==> src/rtl/pwm_fade_ctrl_pkg.sv <==
// Shared types and constants for the PWM fade controller.
// Also used by the optional PWM_FADE_BREATHE_EN build.
package pwm_ctrl_pkg;

  localparam int DUTY_W_DEF  = 8;
  localparam int PRESC_W_DEF = 16;

  // A requested step of zero would never reach the target.
  localparam logic [3:0] STEP_MIN = 4'd1;

  typedef enum logic [1:0] {
    ST_IDLE = 2'd0,
    ST_UP   = 2'd1,
    ST_DOWN = 2'd2
  } fade_state_e;

  function automatic logic [3:0] norm_step(input logic [3:0] s);
    return (s == 4'd0) ? STEP_MIN : s;
  endfunction

endpackage

==> src/rtl/pwm_fade_ctrl_if.sv <==
// Fade command channel between the SPI requester and the fade controller.
// Handshake: a command transfers on a rising edge where cmd_valid && cmd_ready; the requester holds it until then.
interface pwm_fade_if
  import pwm_ctrl_pkg::*;
#(
    parameter int DUTY_W  = DUTY_W_DEF,
    parameter int PRESC_W = PRESC_W_DEF
);

  logic               cmd_valid;
  logic               cmd_ready;
  logic [DUTY_W-1:0]  cmd_target;
  logic [3:0]         cmd_step;
  logic [PRESC_W-1:0] cmd_prescale;
  logic               cmd_breathe;
  logic [DUTY_W-1:0]  cmd_floor;
  logic               abort;

  modport master(
      output cmd_valid, cmd_target, cmd_step, cmd_prescale, cmd_breathe, cmd_floor, abort,
      input  cmd_ready
  );

  modport slave(
      input  cmd_valid, cmd_target, cmd_step, cmd_prescale, cmd_breathe, cmd_floor, abort,
      output cmd_ready
  );

endinterface

==> src/rtl/pwm_fade_ctrl_step_timer.sv <==
// Step-interval counter: step_tick is high in the cycle whose edge applies one step,
// i.e. every prescale+1 enabled cycles after a clear.
module pwm_step_timer #(
    parameter int PRESC_W = 16
) (
    input  logic               clk,
    input  logic               rst_n,
    input  logic               clear,
    input  logic               enable,
    input  logic [PRESC_W-1:0] prescale,
    output logic               step_tick
);

  logic [PRESC_W-1:0] cnt;

  assign step_tick = enable && (cnt == prescale);

  always_ff @(posedge clk) begin
    if (!rst_n) begin
      cnt <= '0;
    end else if (clear) begin
      cnt <= '0;
    end else if (enable) begin
      cnt <= (cnt == prescale) ? '0 : cnt + 1'b1;
    end
  end

endmodule

==> src/rtl/pwm_fade_ctrl.sv <==
// Duty-cycle ramp controller: walks duty_out toward a commanded target in saturating steps.
// Define PWM_FADE_BREATHE_EN to enable breathing between cmd_floor and cmd_target.
module pwm_fade_ctrl
  import pwm_ctrl_pkg::*;
#(
    parameter int DUTY_W  = DUTY_W_DEF,
    parameter int PRESC_W = PRESC_W_DEF
) (
    input  logic              clk,
    input  logic              rst_n,
    pwm_fade_if.slave         cmd,
    output logic [DUTY_W-1:0] duty_out,
    output logic              busy,
    output logic              done,
    output logic [1:0]        dbg_state
);

  localparam logic [1:0] IDLE = 2'(ST_IDLE);
  localparam logic [1:0] UP   = 2'(ST_UP);
  localparam logic [1:0] DOWN = 2'(ST_DOWN);

  logic [1:0]         state;
  logic [DUTY_W-1:0]  goal_q;
  logic [3:0]         step_q;
  logic [PRESC_W-1:0] presc_q;
  logic               accept;
  logic               step_tick;
  logic [DUTY_W:0]    step_ext;
  logic [DUTY_W:0]    sum;
  logic [DUTY_W:0]    diff;
  logic [DUTY_W-1:0]  up_val;
  logic [DUTY_W-1:0]  down_val;
  logic [DUTY_W-1:0]  next_duty;

`ifdef PWM_FADE_BREATHE_EN
  logic               breathe_q;
  logic [DUTY_W-1:0]  target_q;
  logic [DUTY_W-1:0]  floor_q;
`else
  logic               breathe_unused;
  assign breathe_unused = &{1'b0, cmd.cmd_breathe, cmd.cmd_floor};
`endif

  assign dbg_state     = state;
  assign cmd.cmd_ready = (state == IDLE) && !cmd.abort;
  assign accept        = cmd.cmd_valid && cmd.cmd_ready;

  // One bit of headroom so the sum cannot wrap and the difference exposes a borrow.
  assign step_ext = {{(DUTY_W - 3){1'b0}}, step_q};
  assign sum      = {1'b0, duty_out} + step_ext;
  assign diff     = {1'b0, duty_out} - step_ext;
  assign up_val   = (sum > {1'b0, goal_q}) ? goal_q : sum[DUTY_W-1:0];
  assign down_val = (diff[DUTY_W] || (diff[DUTY_W-1:0] < goal_q)) ? goal_q : diff[DUTY_W-1:0];
  assign next_duty = (state == UP) ? up_val : down_val;

  pwm_step_timer #(
      .PRESC_W(PRESC_W)
  ) u_timer (
      .clk      (clk),
      .rst_n    (rst_n),
      .clear    (accept),
      .enable   (state != IDLE),
      .prescale (presc_q),
      .step_tick(step_tick)
  );

  always_ff @(posedge clk) begin
    if (!rst_n) begin
      state    <= IDLE;
      duty_out <= '0;
      busy     <= 1'b0;
      done     <= 1'b0;
      goal_q   <= '0;
      step_q   <= '0;
      presc_q  <= '0;
`ifdef PWM_FADE_BREATHE_EN
      breathe_q <= 1'b0;
      target_q  <= '0;
      floor_q   <= '0;
`endif
    end else begin
      done <= 1'b0;
      case (state)
        IDLE: begin
          if (accept) begin
            goal_q  <= cmd.cmd_target;
            step_q  <= norm_step(cmd.cmd_step);
            presc_q <= cmd.cmd_prescale;
`ifdef PWM_FADE_BREATHE_EN
            breathe_q <= cmd.cmd_breathe && (cmd.cmd_floor < cmd.cmd_target);
            target_q  <= cmd.cmd_target;
            floor_q   <= cmd.cmd_floor;
`endif
            if (cmd.cmd_target > duty_out) begin
              state <= UP;
              busy  <= 1'b1;
            end else if (cmd.cmd_target < duty_out) begin
              state <= DOWN;
              busy  <= 1'b1;
            end else begin
              done <= 1'b1;
            end
          end
        end
        UP, DOWN: begin
          if (cmd.abort) begin
            state <= IDLE;
            busy  <= 1'b0;
          end else if (step_tick) begin
            duty_out <= next_duty;
            if (next_duty == goal_q) begin
`ifdef PWM_FADE_BREATHE_EN
              // Reaching the target heads for the floor; anything else heads back up.
              if (breathe_q) begin
                if (goal_q == target_q) begin
                  state  <= DOWN;
                  goal_q <= floor_q;
                end else begin
                  state  <= UP;
                  goal_q <= target_q;
                end
              end else begin
                state <= IDLE;
                busy  <= 1'b0;
                done  <= 1'b1;
              end
`else
              state <= IDLE;
              busy  <= 1'b0;
              done  <= 1'b1;
`endif
            end
          end
        end
        default: begin
          state <= IDLE;
          busy  <= 1'b0;
        end
      endcase
    end
  end

endmodule
==> src/flat_wrapper.sv <==
// flat-port wrapper written by rule: the top's interface ports become plain ports
module pwm_fade_ctrl_flat import pwm_ctrl_pkg::*;
#(
    parameter int DUTY_W  = DUTY_W_DEF,
    parameter int PRESC_W = PRESC_W_DEF
)
  (clk, rst_n, duty_out, busy, done, dbg_state, cmd_cmd_valid, cmd_cmd_target, cmd_cmd_step, cmd_cmd_prescale, cmd_cmd_breathe, cmd_cmd_floor, cmd_abort, cmd_cmd_ready);
  pwm_fade_if #(.DUTY_W(DUTY_W), .PRESC_W(PRESC_W)) cmd_i ();
  input  logic clk;
  input  logic rst_n;
  output logic [DUTY_W-1:0] duty_out;
  output logic busy;
  output logic done;
  output logic [1:0] dbg_state;
  input wire logic [$bits(cmd_i.cmd_valid)-1:0] cmd_cmd_valid;
  input wire logic [$bits(cmd_i.cmd_target)-1:0] cmd_cmd_target;
  input wire logic [$bits(cmd_i.cmd_step)-1:0] cmd_cmd_step;
  input wire logic [$bits(cmd_i.cmd_prescale)-1:0] cmd_cmd_prescale;
  input wire logic [$bits(cmd_i.cmd_breathe)-1:0] cmd_cmd_breathe;
  input wire logic [$bits(cmd_i.cmd_floor)-1:0] cmd_cmd_floor;
  input wire logic [$bits(cmd_i.abort)-1:0] cmd_abort;
  output wire logic [$bits(cmd_i.cmd_ready)-1:0] cmd_cmd_ready;
  assign cmd_i.cmd_valid = cmd_cmd_valid;
  assign cmd_i.cmd_target = cmd_cmd_target;
  assign cmd_i.cmd_step = cmd_cmd_step;
  assign cmd_i.cmd_prescale = cmd_cmd_prescale;
  assign cmd_i.cmd_breathe = cmd_cmd_breathe;
  assign cmd_i.cmd_floor = cmd_cmd_floor;
  assign cmd_i.abort = cmd_abort;
  assign cmd_cmd_ready = cmd_i.cmd_ready;
  pwm_fade_ctrl #(.DUTY_W(DUTY_W), .PRESC_W(PRESC_W)) u_core (.clk(clk), .rst_n(rst_n), .cmd(cmd_i), .duty_out(duty_out), .busy(busy), .done(done), .dbg_state(dbg_state));
endmodule
==> config.mk <==
export PLATFORM = ihp-sg13g2
export DESIGN_NAME = pwm_fade_ctrl_flat
export DESIGN_NICKNAME = d
export VERILOG_FILES = /design/src/rtl/pwm_fade_ctrl_pkg.sv /design/src/rtl/pwm_fade_ctrl_if.sv /design/src/rtl/pwm_fade_ctrl_step_timer.sv /design/src/rtl/pwm_fade_ctrl.sv /design/src/flat_wrapper.sv
export SDC_FILE = /design/constraint.sdc
export NUM_CORES = 1
export LEC_CHECK = 0
export ABC_CLOCK_PERIOD_IN_PS = 2900
export BUFFER_PORTS_ARGS = -buffer_cell sg13g2_buf_2
export CAP_MARGIN = 10
export CORE_MARGIN = 17
export CORE_UTILIZATION = 55
export CTS_CLUSTER_SIZE = 7
export DETAILED_ROUTE_END_ITERATION = 12
export PLACE_DENSITY = 0.77
export RECOVER_POWER = 50
export SETUP_SLACK_MARGIN = 0.2
export SLEW_MARGIN = 25
export SYNTH_ARGS = -nofsm -noshare
export SYNTH_HDL_FRONTEND = slang
export SYNTH_HIERARCHICAL = 1
export SYNTH_SLANG_ARGS = --single-unit
==> constraint.sdc <==
create_clock -name clk -period 2.9 [get_ports clk]
set_clock_uncertainty 0.1 [all_clocks]
set_input_delay 0.435 -clock clk [delete_from_list [all_inputs] [get_ports clk]]
set_output_delay 0.435 -clock clk [all_outputs]
set_load 0.02 [all_outputs]
==> Yosys cells after proc, flatten, opt, wreduce, memory -nomap -nowiden <==
Cells that the tools add are included.
{ "totals": {"regBits": 56, "input_bits": 41, "output_inout_bits": 13, "word_cells": 64} }
{ "classes": {"add_sub_neg": 3, "magnitude_cmp": 4, "eq_ne": 8, "mux": 26, "n_bitwise": 2, "n_reduce_logical": 13} }
{ "ops": {"columns": ["operator", "count"], "rows": [
  ["8-bit 2-to-1 mux", 3],
  ["16-bit by 1-bit adder with 16-bit output (second input constant)", 1],
  ["16-bit == test", 1],
  ["8-bit < comparator", 2],
  ["16-bit 2-to-1 mux", 1],
  ["1-bit 2-to-1 mux", 12],
  ["2-bit 2-to-1 mux", 6],
  ["8-bit by 4-bit adder with 9-bit output", 1],
  ["9-bit by 8-bit greater-than comparator with 1-bit output", 1],
  ["8-bit by 4-bit subtractor with 9-bit output", 1],
  ["8-bit == test", 1],
  ["8-bit greater-than comparator", 1],
  ["3-bit by 2-bit != test with 1-bit output (second input constant)", 2],
  ["4-bit zero test", 1],
  ["4-bit 2-to-1 mux", 1],
  ["1-bit case mux with 2 select lines", 2],
  ["2-bit case mux with 2 select lines", 1],
  ["4-bit AND reduction", 1],
  ["2-bit OR reduction", 2],
  ["1-bit logical AND", 3],
  ["3-bit != test (second input constant)", 1],
  ["3-bit AND reduction", 1],
  ["2-bit by 1-bit == test with 1-bit output (second input constant)", 1],
  ["2-bit == test (second input constant)", 1],
  ["other kinds (7)", 8]
]} }

==> Longest topological paths before layout <==
Gate-level depths: netlist of run 1.
{ "depth": {"ltp_word": 10, "depth_mapped": 17, "ltp_nobuf": 13} }

==> By module <==
Netlist of run 1, hierarchy kept.
{ "modules_own_cells": {"columns": ["module", "instances", "cells_per_inst", "area_per_inst_um2"], "rows": [
  ["pwm_fade_ctrl", 1, 453, 5865.5],
  ["pwm_step_timer", 1, 119, 1843.3]
]} }

==> Least setup slack after synthesis of run 1 <==
No wires, ideal clock.
{ "synth_timing": {"path_type": "register to register", "from": "register u_core.duty_out[1]", "to": "register u_core.busy", "arrival_time_ns": 2.173, "t_required_ns": 2.679, "slack_ns": 0.506, "path_stages_with_launch": 17, "synth_period_minus_slack_ns": 2.394, "path_cell_list": "dfrbpq_1 -> buf_16 -> a22oi_1 -> nor4_2 -> nor2_1 -> or2_1 -> buf_1 -> xor2_1 -> a221oi_1 -> a21oi_2 -> buf_8 -> nor3_2 -> a221oi_1 -> and4_1 -> nor4_2 -> nor4_1 -> or3_1"} }
{ "synth_between": {"elab_chain_len": 8} }
{ "synth_rtl": {"columns": ["element", "line", "text"], "rows": [
  ["start: declaration", "pwm_fade_ctrl.sv:12", "output logic [DUTY_W-1:0] duty_out,"],
  ["start signal: assignment", "pwm_fade_ctrl.sv:110", "duty_out <= next_duty;"],
  ["8-bit by 4-bit subtractor with 9-bit output", "pwm_fade_ctrl.sv:51", "assign diff = {1'b0, duty_out} - step_ext;"],
  ["8-bit < comparator", "pwm_fade_ctrl.sv:53", "assign down_val = (diff[DUTY_W] || (diff[DUTY_W-1:0] < goal_q)) ? goal_q : diff[DUTY_W-1:0];"],
  ["1-bit logical OR", "pwm_fade_ctrl.sv:53", null],
  ["8-bit 2-to-1 mux", "pwm_fade_ctrl.sv:53", null],
  ["8-bit 2-to-1 mux", "pwm_fade_ctrl.sv:54", "assign next_duty = (state == UP) ? up_val : down_val;"],
  ["8-bit == test", "pwm_fade_ctrl.sv:111", "if (next_duty == goal_q) begin"],
  ["3-bit by 2-bit != test with 1-bit output (no line)", null, null],
  ["4-bit AND reduction (no line)", null, null],
  ["end signal: assignment", "pwm_fade_ctrl.sv:71", "busy <= 1'b0;"],
  ["end signal: assignment", "pwm_fade_ctrl.sv:108", "busy <= 1'b0;"],
  ["end signal: assignment", "pwm_fade_ctrl.sv:129", "busy <= 1'b0;"],
  ["end: declaration", "pwm_fade_ctrl.sv:13", "output logic busy,"]
]} }
Parallel ways exist; a longest one is shown, timed or not. The select of a mux whose other input is x is not followed.
A chain may end at the register's enable or synchronous reset.

==> Worst setup path after layout of run 1 <==
{ "layout_timing": {"from": "register u_core.duty_out[0]", "to": "register u_core.busy"} }
Same word-level chain as after synthesis.

==> results of run 1 <==
==> cell usage after synthesis (all sizes together) (9+ instances only) <==
cell	instances	area, sq um
a21oi	58	543
a221oi	9	131
a22oi	15	163
buf	38	410
dfrbpq	56	2740
inv	29	161
nand2	89	650
nand2b	19	172
nand3	21	191
nand4	12	131
nor2	55	403
nor2b	13	122
nor3	17	169
nor4	13	185
o21ai	44	399
xnor2	20	290
xor2	31	450
==> sequential cells by signal, summed over array words and instances, names as in the netlist <==
| name | flops |
|---|---|
| u_core/duty_out | 8 |
| u_core/busy | 1 |
| u_core/presc_q | 16 |
| u_core/u_timer/cnt | 16 |
| u_core/dbg_state | 2 |
| u_core/done | 1 |
| u_core/step_q | 4 |
| u_core/goal_q | 8 |
==> layout make-up <==
class | instances | area share, %
repair buffers | 104 | 9.48
inverters | 29 | 1.87
clock buffers | 9 | 1.51
flip-flops and latches | 56 | 31.8
tie cells | 56 | 4.70
multi-input cells | 447 | 50.6
==> placed cells by master (no fill, tap or decap), types with 7 or more instances in the layout <==
master,count
nand2_1,88
buf_1,68
tiehi,56
nor2_1,54
a21oi_1,54
dfrbpq_1,52
o21ai_1,44
buf_2,36
xor2_1,31
inv_1,27
nand3_1,21
xnor2_1,20
nand2b_1,19
a22oi_1,15
nor3_1,15
nand4_1,12
nor2b_1,11
nor4_1,10
buf_4,9
a221oi_1,9
a21o_1,8
and2_1,7
==> worst max-delay path: cells and delay by family, from the launching register on <==
kind,cells,cell delay (ns)
XOR/XNOR,1,0.14
buffers and inverters,2,0.22
flip-flops,1,0.25
AND/OR/NAND/NOR,7,1.02
AO/OA/AOI/OAI,5,0.76
==> path summary, 6_finish.rpt <==
path / startpoint / to / cells after the start
min reg2reg: u_core/presc_q[15]$_SDFFE_PN0P_ / u_core/presc_q[15]$_SDFFE_PN0P_ / 2
max: u_core/duty_out[0]$_SDFFE_PN0P_ / u_core/busy$_SDFFE_PN0P_ / 15
max reg2reg: u_core/duty_out[0]$_SDFFE_PN0P_ / u_core/busy$_SDFFE_PN0P_ / 15
min: u_core/presc_q[15]$_SDFFE_PN0P_ / u_core/presc_q[15]$_SDFFE_PN0P_ / 2
==> metrics by stage <==
| stage | hold slack [ns] | instance area [sq um] | power [mW] | std cells | setup slack (ns) |
|---|---|---|---|---|---|
| after floorplan | 0.185 | 8100 | 1.29 | 626 | 0.506 |
| after global placement | 0.200 | 8320 | 1.34 | 664 | 0.203 |
| after detailed placement | 0.202 | 8320 | 1.34 | 664 | 0.0979 |
| after CTS | 0.215 | 8490 | 1.62 | 677 | 0.198 |
| after global routing | 0.238 | 8650 | 1.69 | 701 | 0.104 |
| final | 0.213 | 8650 | 1.63 | 701 | 0.291 |
==> power breakdown <==
group          total (mW)  internal [mW]  switching (mW)
Sequential           1.09           1.07          0.0177
Clock               0.273          0.115           0.158
Combinational       0.265          0.104           0.161
==> what timing repair did <==
| item | in CTS | in global routing |
|---|---|---|
| hold buffers | 0 | 0 |
| gates resized for setup | 0 | 8 |
| pin swaps | 3 | 16 |
| setup buffers | 4 | 24 |
| endpoints found under the setup margin | 4 | 10 |
==> layer usage <==
layer | part of all wire [%] | vias to the layer above
Metal1 | - | 2184
Metal2 | 55 | 2009
Metal3 | 37 | 226
Metal4 | 8.0 | 4
Metal5 | 0.057 | -
==> kinds of logic (layout without fill, tap and decap cells) <==
group | after synthesis | count (layout) | synth area share (%)
AOI/OAI and AO/OA | 134 | 134 | 17.3
xor gates and xnor gates | 51 | 51 | 9.60
buffers and inverters | 67 | 142 | 7.41
DFF | 56 | 56 | 35.6
muxes | 5 | 5 | 1.18
other | 2 | 56 | 0.188
and+or+nand+nor | 257 | 257 | 28.7
==> impl_metrics.yaml, run 1 <==
drt:
  dr_wl_metal3_um: 5810
  wl_per_cell_um: 22.4
  drtPass1Iterations: 5
  drc_errors: 0
  drt_first_iter_violations: 507
  routed_wl_um: 15700
  dr_wl_metal4_um: 1250
  postRouteAntennaNets: 0
  via_count: 4423
  viasPerCell: 6.31
  wl_metal2_um: 8660
timing:
  clock.fmax_mhz: 383
  drv_fanout: 0
  tns_ns: 0
  period_share_pct: 90.0
  tightest_slew_ns: 0.360
  layout_min_cycle_time_ns: 2.61
  final-setup-viol-count: 0
  slew_violations: 0
  rsz0062_at_grt: "false"
  relSlewSlack_pct: 85.6
  hold_viol: 0
grt:
  grt_usage_pct: 8.94
  grt_use_metal3_pct: 11.7
  metal2_usage_pct: 25.1
  grt_max_degree: 9
  gr-max-usage-layer: "Metal2"
  metal4_usage_pct: 0.685
  antenna_found_initial: 0
  grt-ovfl-total: 0
  grt_pass1_vias: 4009
  grt_pass1_wl_um: 24900
placed_design:
  place.gp.congestion: 0.505
  io_buffers: 44
  dpl.hpwl_um: 12400
die:
  dieArea_sq_mm: 0.0232
  core_sq_mm: 0.0134
  start_util_pct: 57.6
  chipHeight_um: 152
  rows: 30
  taps: 0
  pin_count: 54
  fp.dieW_um: 152
logic_synthesis:
  seq_area_frac_synth_pct: 35.6
  syn_inst: 572
  ys_warn_count: 5
  synth_cell_types: 37
  synth_seq_cells: 56
  synth_area_sq_mm: 0.00771
  syn_area_per_cell_sq_um: 13.5
  synth_top_flop_cell: "dfrbpq_1"
critical_path:
  max_stage_delay_ns: 0.25
  cp_cell_sequence: "a22oi_1, nor4_2, o21ai_1, xnor2_1, a22oi_1, nand4_1, a21oi_2, buf_1, nor3_2, a221oi_1, and4_1, nor4_2, buf_2, nor4_1, or3_1"
  crit_required_ns: 2.91
  worstPathArrival_ns: 2.62
  r2r_slack_ns: 0.29
  crit_type: "reg -> reg"
  slowest_stage: "dfrbpq_1"
  end_kind: "flop"
  worstSetupStartpointType: "flop"
  cp_max_fo: 7
cells_and_area:
  multiInputGateArea_sq_mm: 0.00438
  ff_latch_area_sq_mm: 0.00275
  layout.nets: 744
  post-route-util_pct: 64.6
  area_growth_pct: 12.2
  fill_cells: 723
  drive_gt1_share_pct: 9.13
  antenna_cells: 0
cts:
  clkSinkCount: 56
  cts_buffers: 9
  clockRootBuffer: "buf_4"
  htree_levels: 3
  clk_latency_ns: 0.23
  clk_pin_slew_ns: 0.05
  clockBufferDepth: 2
  cts_tree: "done"
status:
  status: "completed"
min_path:
  hp-class: "reg -> reg"
power_and_ir_drop:
  leakage_nw: 326
  peakVddDrop_mv: 4.14
  p_per_area_mw_per_mm2: 188
job:
  cap_violations: 0
Power figures use the tool's default switching activity.
==> run 2: changes to the inputs <==
--- a/config.mk
+++ b/config.mk
@@ -5,6 +5,7 @@
 export SDC_FILE = /design/constraint.sdc
 export NUM_CORES = 1
 export LEC_CHECK = 0
+export ABC_AREA = 1
 export ABC_CLOCK_PERIOD_IN_PS = 2900
 export BUFFER_PORTS_ARGS = -buffer_cell sg13g2_buf_2
 export CAP_MARGIN = 10
==> run 2 against run 1 <==
First-iteration DRC count fell by 45%. Final cell count decreased by 5.3%. Die area fell by 7.3%. Clock-buffer cell count stayed put. Core utilization about the same. Flip-flop and latch count did not move. Power grew 1.5%. Non-clock buffer count fell by 37. Maximum frequency is 6.7% higher. Sequential share of layout area up 2.7 points. Combinational power increased by 4%. Design area fell by 8.1%.
==> impl_metrics.yaml, run 2 <==
logic_synthesis:
  synth_cell_types: 31
  ys_warn_count: 5
  yosysTopAreaCell: "dfrbpq_1"
  ys_top_cells_by_count: "nand2_1, inv_1, a21oi_1, dfrbpq_1, nand3_1"
  yosysMostFrequentCell: "nand2_1"
  synth_top_flop_cell: "dfrbpq_1"
  synth_top_area_share_pct: 39.3
  syn_inst: 547
  seq_area_frac_synth_pct: 39.3
  synthTopCellsByArea: "dfrbpq_1, nand2_1, a21oi_1"
  syn_area_per_cell_sq_um: 12.8
  synth_area_sq_mm: 0.00699
  synth_seq_cells: 56
grt:
  grt_max_degree: 9
  grt_usage_pct: 8.36
  grt_pass1_vias: 3618
  antenna_found_initial: 0
  grt_pass1_wl_um: 21100
  grt-ovfl-total: 0
drt:
  viasPerCell: 5.75
  via_count: 3816
  routed_wl_um: 13200
  wl_per_cell_um: 19.8
  postRouteAntennaNets: 0
  drtPass1Iterations: 4
  drt_first_iter_violations: 277
  drc_errors: 0
die:
  fp.dieW_um: 147
  start_util_pct: 56.7
  dieArea_sq_mm: 0.0215
  taps: 0
  rows: 29
  chipHeight_um: 147
  pin_count: 54
  core_sq_mm: 0.0123
power_and_ir_drop:
  peakVddDrop_mv: 6.63
  leakage_nw: 298
  p_per_area_mw_per_mm2: 208
cells_and_area:
  layout.nets: 707
  drive_gt1_share_pct: 13.4
  layout_commonest_cell: "nand2_1"
  final_cells: 664
  antenna_cells: 0
  area_growth_pct: 13.8
  postLayoutCellArea_sq_mm: 0.00795
  largest_registers: "u_core/presc_q (16), u_core/u_timer/cnt (16)"
  layout_common_cells: "nand2_1, inv_1, dfrbpq_1, tiehi, a21oi_1"
timing:
  tightest_slew_ns: 0.232
  relSlewSlack_pct: 90.7
  hold_viol: 0
  final-setup-viol-count: 0
  drv_fanout: 0
  tns_ns: 0
  whs_ns: 0.200
  slew_violations: 0
  rsz0062_at_grt: "false"
  period_share_pct: 84.3
  clock.fmax_mhz: 409
  layout_min_cycle_time_ns: 2.45
cts:
  cts_buffers: 9
  clkSinkCount: 56
  clockRootBuffer: "buf_4"
  clk_latency_ns: 0.23
  clk_pin_slew_ns: 0.05
  clockBufferDepth: 2
  htree_levels: 3
  cts_tree: "done"
critical_path:
  crit_required_ns: 2.92
  cp_max_fo: 8
  cp_common_cell: "nand2_1"
  r2r_slack_ns: 0.45
  slowest_stage: "dfrbpq_1"
  r2r_end: "u_core/dbg_state[1]$_SDFFE_PN0P_"
  max_stage_delay_ns: 0.21
  worstPathArrival_ns: 2.47
  rr_startpoint: "u_core/duty_out[1]$_SDFFE_PN0P_"
  worstSetupStartpointType: "flop"
  critPathLaunch: "u_core/duty_out[1]$_SDFFE_PN0P_"
  end_kind: "flop"
  crit_type: "reg -> reg"
  ff2ff_path_depth: 27
  endpoint: "u_core/dbg_state[1]$_SDFFE_PN0P_"
placed_design:
  place.gp.congestion: 0.471
  io_buffers: 44
  dp.cells: 652
  dpl.hpwl_um: 10800
  placed_area_sq_mm: 0.00781
job:
  cap_violations: 0
min_path:
  hp-class: "reg -> reg"
status:
  status: "completed"
==> run 2: changes by cell type in the layout (fill, tap and decap cells not counted), sizes merged, moves of 13 or more <==
cell	previous run	this run
xor2	31	11
nand3	21	50
buf	113	76
nand2b	19	6
nand2	89	128
nor2	55	40
inv	29	74
==> run 2: final cells by class <==
class                           count  area [sq um]
Inverter                           74           410
Timing Repair Buffer               67           550
Multi-Input combinational cell    402          3710
Sequential cell                    56          2740
Clock buffer                        9           131
Tie cell                           56           406
Fill cell                         696          4360
==> run 2: report_power, final <==
part | total (mW) | switching, mW | internal, mW
Combinational | 0.276 | 0.178 | 0.0972
Sequential | 1.10 | 0.0178 | 1.08
Clock | 0.278 | 0.163 | 0.115
==> run 2: metrics by stage <==
stage / util, % / power, mW / setup slack [ns]
after global routing: 64.6 / 1.72 / 0.196
after detailed placement: 63.4 / 1.38 / 0.390
after global placement: 63.4 / 1.38 / 0.434
after CTS: 64.5 / 1.65 / 0.365
after floorplan: - / 1.31 / 0.730
final: 64.6 / 1.65 / 0.455
==> run 2: how the worst min path moves through the flow <==
stage	startpoint	end	slack, ns	depth (start not counted)
after floorplan	u_core/presc_q[13]$_SDFFE_PN0P_	u_core/presc_q[13]$_SDFFE_PN0P_	0.17	2
after global placement	u_core/presc_q[6]$_SDFFE_PN0P_	u_core/presc_q[6]$_SDFFE_PN0P_	0.18	2
after detailed placement	u_core/presc_q[1]$_SDFFE_PN0P_	u_core/presc_q[1]$_SDFFE_PN0P_	0.19	2
after CTS	u_core/presc_q[1]$_SDFFE_PN0P_	u_core/presc_q[1]$_SDFFE_PN0P_	0.20	2
after global routing	u_core/presc_q[6]$_SDFFE_PN0P_	u_core/presc_q[6]$_SDFFE_PN0P_	0.23	2
final	u_core/presc_q[1]$_SDFFE_PN0P_	u_core/presc_q[1]$_SDFFE_PN0P_	0.20	2
==> run 2: worst max-delay path: cells and delay by family (launching register included) <==
| family | cells | cell delay, ns |
|---|---|---|
| buffers and inverters | 2 | 0.24 |
| xor gates and xnor gates | 2 | 0.26 |
| AOI/OAI and AO/OA | 2 | 0.15 |
| and+or+nand+nor | 21 | 1.34 |
| DFF | 1 | 0.21 |
==> run 2: repair_timing <==
action / in CTS / in global routing
resized for setup: 0 / 3
setup buffers: 0 / 3
hold buffers: 0 / 0
endpoints found under the setup margin: 0 / 4
==> run 2: kinds of logic (layout without fill, tap and decap cells) <==
group | count (synthesis) | after routing | share of synthesized area, %
other | 2 | 56 | 0.208
buffers and inverters | 87 | 150 | 7.48
DFF | 56 | 56 | 39.3
and+or+nand+nor | 262 | 262 | 32.2
AOI/OAI and AO/OA | 113 | 113 | 15.2
xor gates and xnor gates | 27 | 27 | 5.61
==> run 2: routing by layer <==
metal	vias to the layer above	wire, um	share of wire, %	track usage (%)
Metal1	2007	-	-	-
Metal5	-	0	0	0
Metal2	1665	7620	58	24.2
Metal3	144	4740	36	10.8
Metal4	0	795	6.0	0.128
==> run 3: changes to the inputs <==
--- a/config.mk
+++ b/config.mk
@@ -5,15 +5,15 @@
 export SDC_FILE = /design/constraint.sdc
 export NUM_CORES = 1
 export LEC_CHECK = 0
-export ABC_AREA = 1
-export ABC_CLOCK_PERIOD_IN_PS = 2900
+export ABC_AREA = 0
+export ABC_CLOCK_PERIOD_IN_PS = 2120
 export BUFFER_PORTS_ARGS = -buffer_cell sg13g2_buf_2
 export CAP_MARGIN = 10
 export CORE_MARGIN = 17
-export CORE_UTILIZATION = 55
+export CORE_UTILIZATION = 54
 export CTS_CLUSTER_SIZE = 7
 export DETAILED_ROUTE_END_ITERATION = 12
-export PLACE_DENSITY = 0.77
+export PLACE_DENSITY = 0.78
 export RECOVER_POWER = 50
 export SETUP_SLACK_MARGIN = 0.2
 export SLEW_MARGIN = 25
==> constraint.sdc (replaced) <==
create_clock -name clk -period 2.12 [get_ports clk]
set_clock_uncertainty 0.1 [all_clocks]
set_input_delay 0.318 -clock clk [delete_from_list [all_inputs] [get_ports clk]]
set_output_delay 0.318 -clock clk [all_outputs]
set_load 0.02 [all_outputs]
==> run 3 against run 2 <==
The flow now finishes with violations (setup timing). First-iteration DRC count up 54%. Core utilization up 5.1 points. Critical path depth down 10. Worst hold slack worse by 0.054 ns. Power up 46%. Flip-flop and latch count unchanged. Via count up 27%. Die area up 9.5%. Critical path type unchanged. Largest power group unchanged. Highest routed layer unchanged.
==> impl_metrics.yaml, run 3 (same netlist as run 1, synthesis figures left out) <==
critical_path:
  cp_cell_sequence: "buf_2, nor2b_2, o21ai_1, buf_1, a21o_1, buf_1, xnor2_1, a21oi_1, a221oi_1, a21oi_2, buf_1, o21ai_1, a21oi_1, nor4_2, buf_2, nor4_2, or3_1"
  slowest_stage: "dfrbpq_2"
  worstPathArrival_ns: 2.55
  crit_type: "reg -> reg"
  crit_family: "compound AO/OA/AOI/OAI gates"
  end_kind: "flop"
  cp_max_fo: 8
  crit_required_ns: 2.15
  cp_common_cell: "buf_1"
  worstSetupStartpointType: "flop"
  critPathBufInv: 5
  max_stage_delay_ns: 0.21
cells_and_area:
  post-route-util_pct: 69.7
  final_cells: 809
  layout_common_cells: "buf_1, nand2_1, tiehi"
  fill_cells: 724
  antenna_cells: 0
  layout.nets: 845
  area_growth_pct: 26.1
  drive_gt1_share_pct: 13.7
  ff_latch_area_sq_mm: 0.00276
  largest_registers: "u_core/presc_q (16), u_core/u_timer/cnt (16)"
  layout_commonest_cell: "buf_1"
  multiInputGateArea_sq_mm: 0.00446
drt:
  wl_per_cell_um: 22.0
  viasPerCell: 5.99
  dr_wl_metal4_um: 1400
  routed_wl_um: 17800
  wl_metal2_um: 10200
  via_count: 4847
  drtPass1Iterations: 5
  drt_first_iter_violations: 426
  drc_errors: 0
  postRouteAntennaNets: 0
  dr_wl_metal3_um: 6210
grt:
  antenna_found_initial: 0
  grt_max_degree: 9
  grt_usage_pct: 10.0
  grt_pass1_wl_um: 27800
  grt_pass1_vias: 4414
  grt-ovfl-total: 0
timing:
  final-setup-viol-count: 11
  layout_min_cycle_time_ns: 2.51
  slew_violations: 0
  tightest_slew_ns: 0.306
  fin_ws_ns: -0.395
  relSlewSlack_pct: 87.8
  clock.fmax_mhz: 398
  rsz0062_at_grt: "true"
  period_share_pct: 119
  hold_viol: 0
  drv_fanout: 0
die:
  rows: 31
  taps: 0
  dieArea_sq_mm: 0.0236
  core_sq_mm: 0.0139
  chipHeight_um: 153
  pin_count: 54
  start_util_pct: 55.3
  fp.dieW_um: 153
cts:
  clk_pin_slew_ns: 0.06
  clk_latency_ns: 0.24
  clkSinkCount: 56
  cts.hold.buffers_added: 0
  cts_buffers: 9
  htree_levels: 3
  clockBufferDepth: 2
  cts_tree: "done"
  clockRootBuffer: "buf_4"
placed_design:
  place.gp.congestion: 0.485
  dpl.hpwl_um: 13800
  io_buffers: 44
  dp.cells: 761
power_and_ir_drop:
  p_int_mw: 1.89
  leakage_nw: 307
  p_seq_share_pct: 61.7
  sw_frac_of_total_pct: 21.4
  p_per_area_mw_per_mm2: 247
  peakVddDrop_mv: 3.58
  clockPowerShare_pct: 17.8
  p_sw_mw: 0.514
  comb_power_share_pct: 20.5
  p_total_mw: 2.40
status:
  status: "finished with violations"
  violations: "setup timing"
job:
  cap_violations: 0
min_path:
  hp-class: "in -> reg"
==> run 3: stage by stage <==
step / setup WS [ns] / area, sq um / setup TNS, ns / hold slack [ns]
floorplan: -0.127 / 8150 / -0.327 / 0.185
global placement: -0.217 / 9120 / -1.35 / 0.198
detailed placement: -0.318 / 9120 / -2.35 / 0.198
CTS: -0.227 / 9500 / -1.35 / 0.134
global route: -0.523 / 9720 / -4.35 / 0.119
finish: -0.395 / 9720 / -2.92 / 0.146
==> run 3: path summary, 6_finish.rpt <==
| check | startpoint | end | slack (ns) | depth (start not counted) |
|---|---|---|---|---|
| setup / recovery | u_core/duty_out[3]$_SDFFE_PN0P_ | u_core/busy$_SDFFE_PN0P_ | -0.39 | 17 |
| hold / removal | cmd_cmd_prescale[11] | u_core/presc_q[11]$_SDFFE_PN0P_ | 0.15 | 3 |
| setup reg to reg | u_core/duty_out[3]$_SDFFE_PN0P_ | u_core/busy$_SDFFE_PN0P_ | -0.39 | 17 |
| hold reg to reg | u_core/presc_q[5]$_SDFFE_PN0P_ | u_core/presc_q[5]$_SDFFE_PN0P_ | 0.21 | 2 |
==> run 3: tightest hold or removal path: stages <==
cell and delay [ns]:
buf_2 0.06, nand2_1 0.03, a21oi_1 0.05
==> run 3: power groups by stage <==
stage / logic, mW / clock network, mW / registers (mW)
floorplan: 0.264 / 0 / 1.50
global placement: 0.393 / 0 / 1.50
detailed placement: 0.408 / 0 / 1.50
CTS: 0.428 / 0.436 / 1.48
global route: 0.536 / 0.475 / 1.48
finish: 0.491 / 0.429 / 1.48
==> run 3: layout make-up <==
| type | count | area share (%) |
|---|---|---|
| timing repair buffer | 205 | 18.0 |
| tie | 56 | 4.18 |
| multi-input combinational | 447 | 45.9 |
| sequential | 56 | 28.4 |
| inverter | 29 | 1.68 |
| clock buffer | 16 | 1.87 |
==> run 3: layer usage <==
| metal | up-vias | global-route usage (%) | part of all wire (%) |
|---|---|---|---|
| Metal1 | 2404 | - | - |
| Metal2 | 2168 | 29.8 | 57 |
| Metal3 | 275 | 12.1 | 35 |
| Metal4 | 0 | 0.426 | 7.8 |
| Metal5 | - | 0 | 0 |
==> run 3: repair_timing <==
item,CTS,global route
gates resized for setup,18,23
pin swaps,27,18
setup buffers,16,16
setup endpoints to repair,11,23
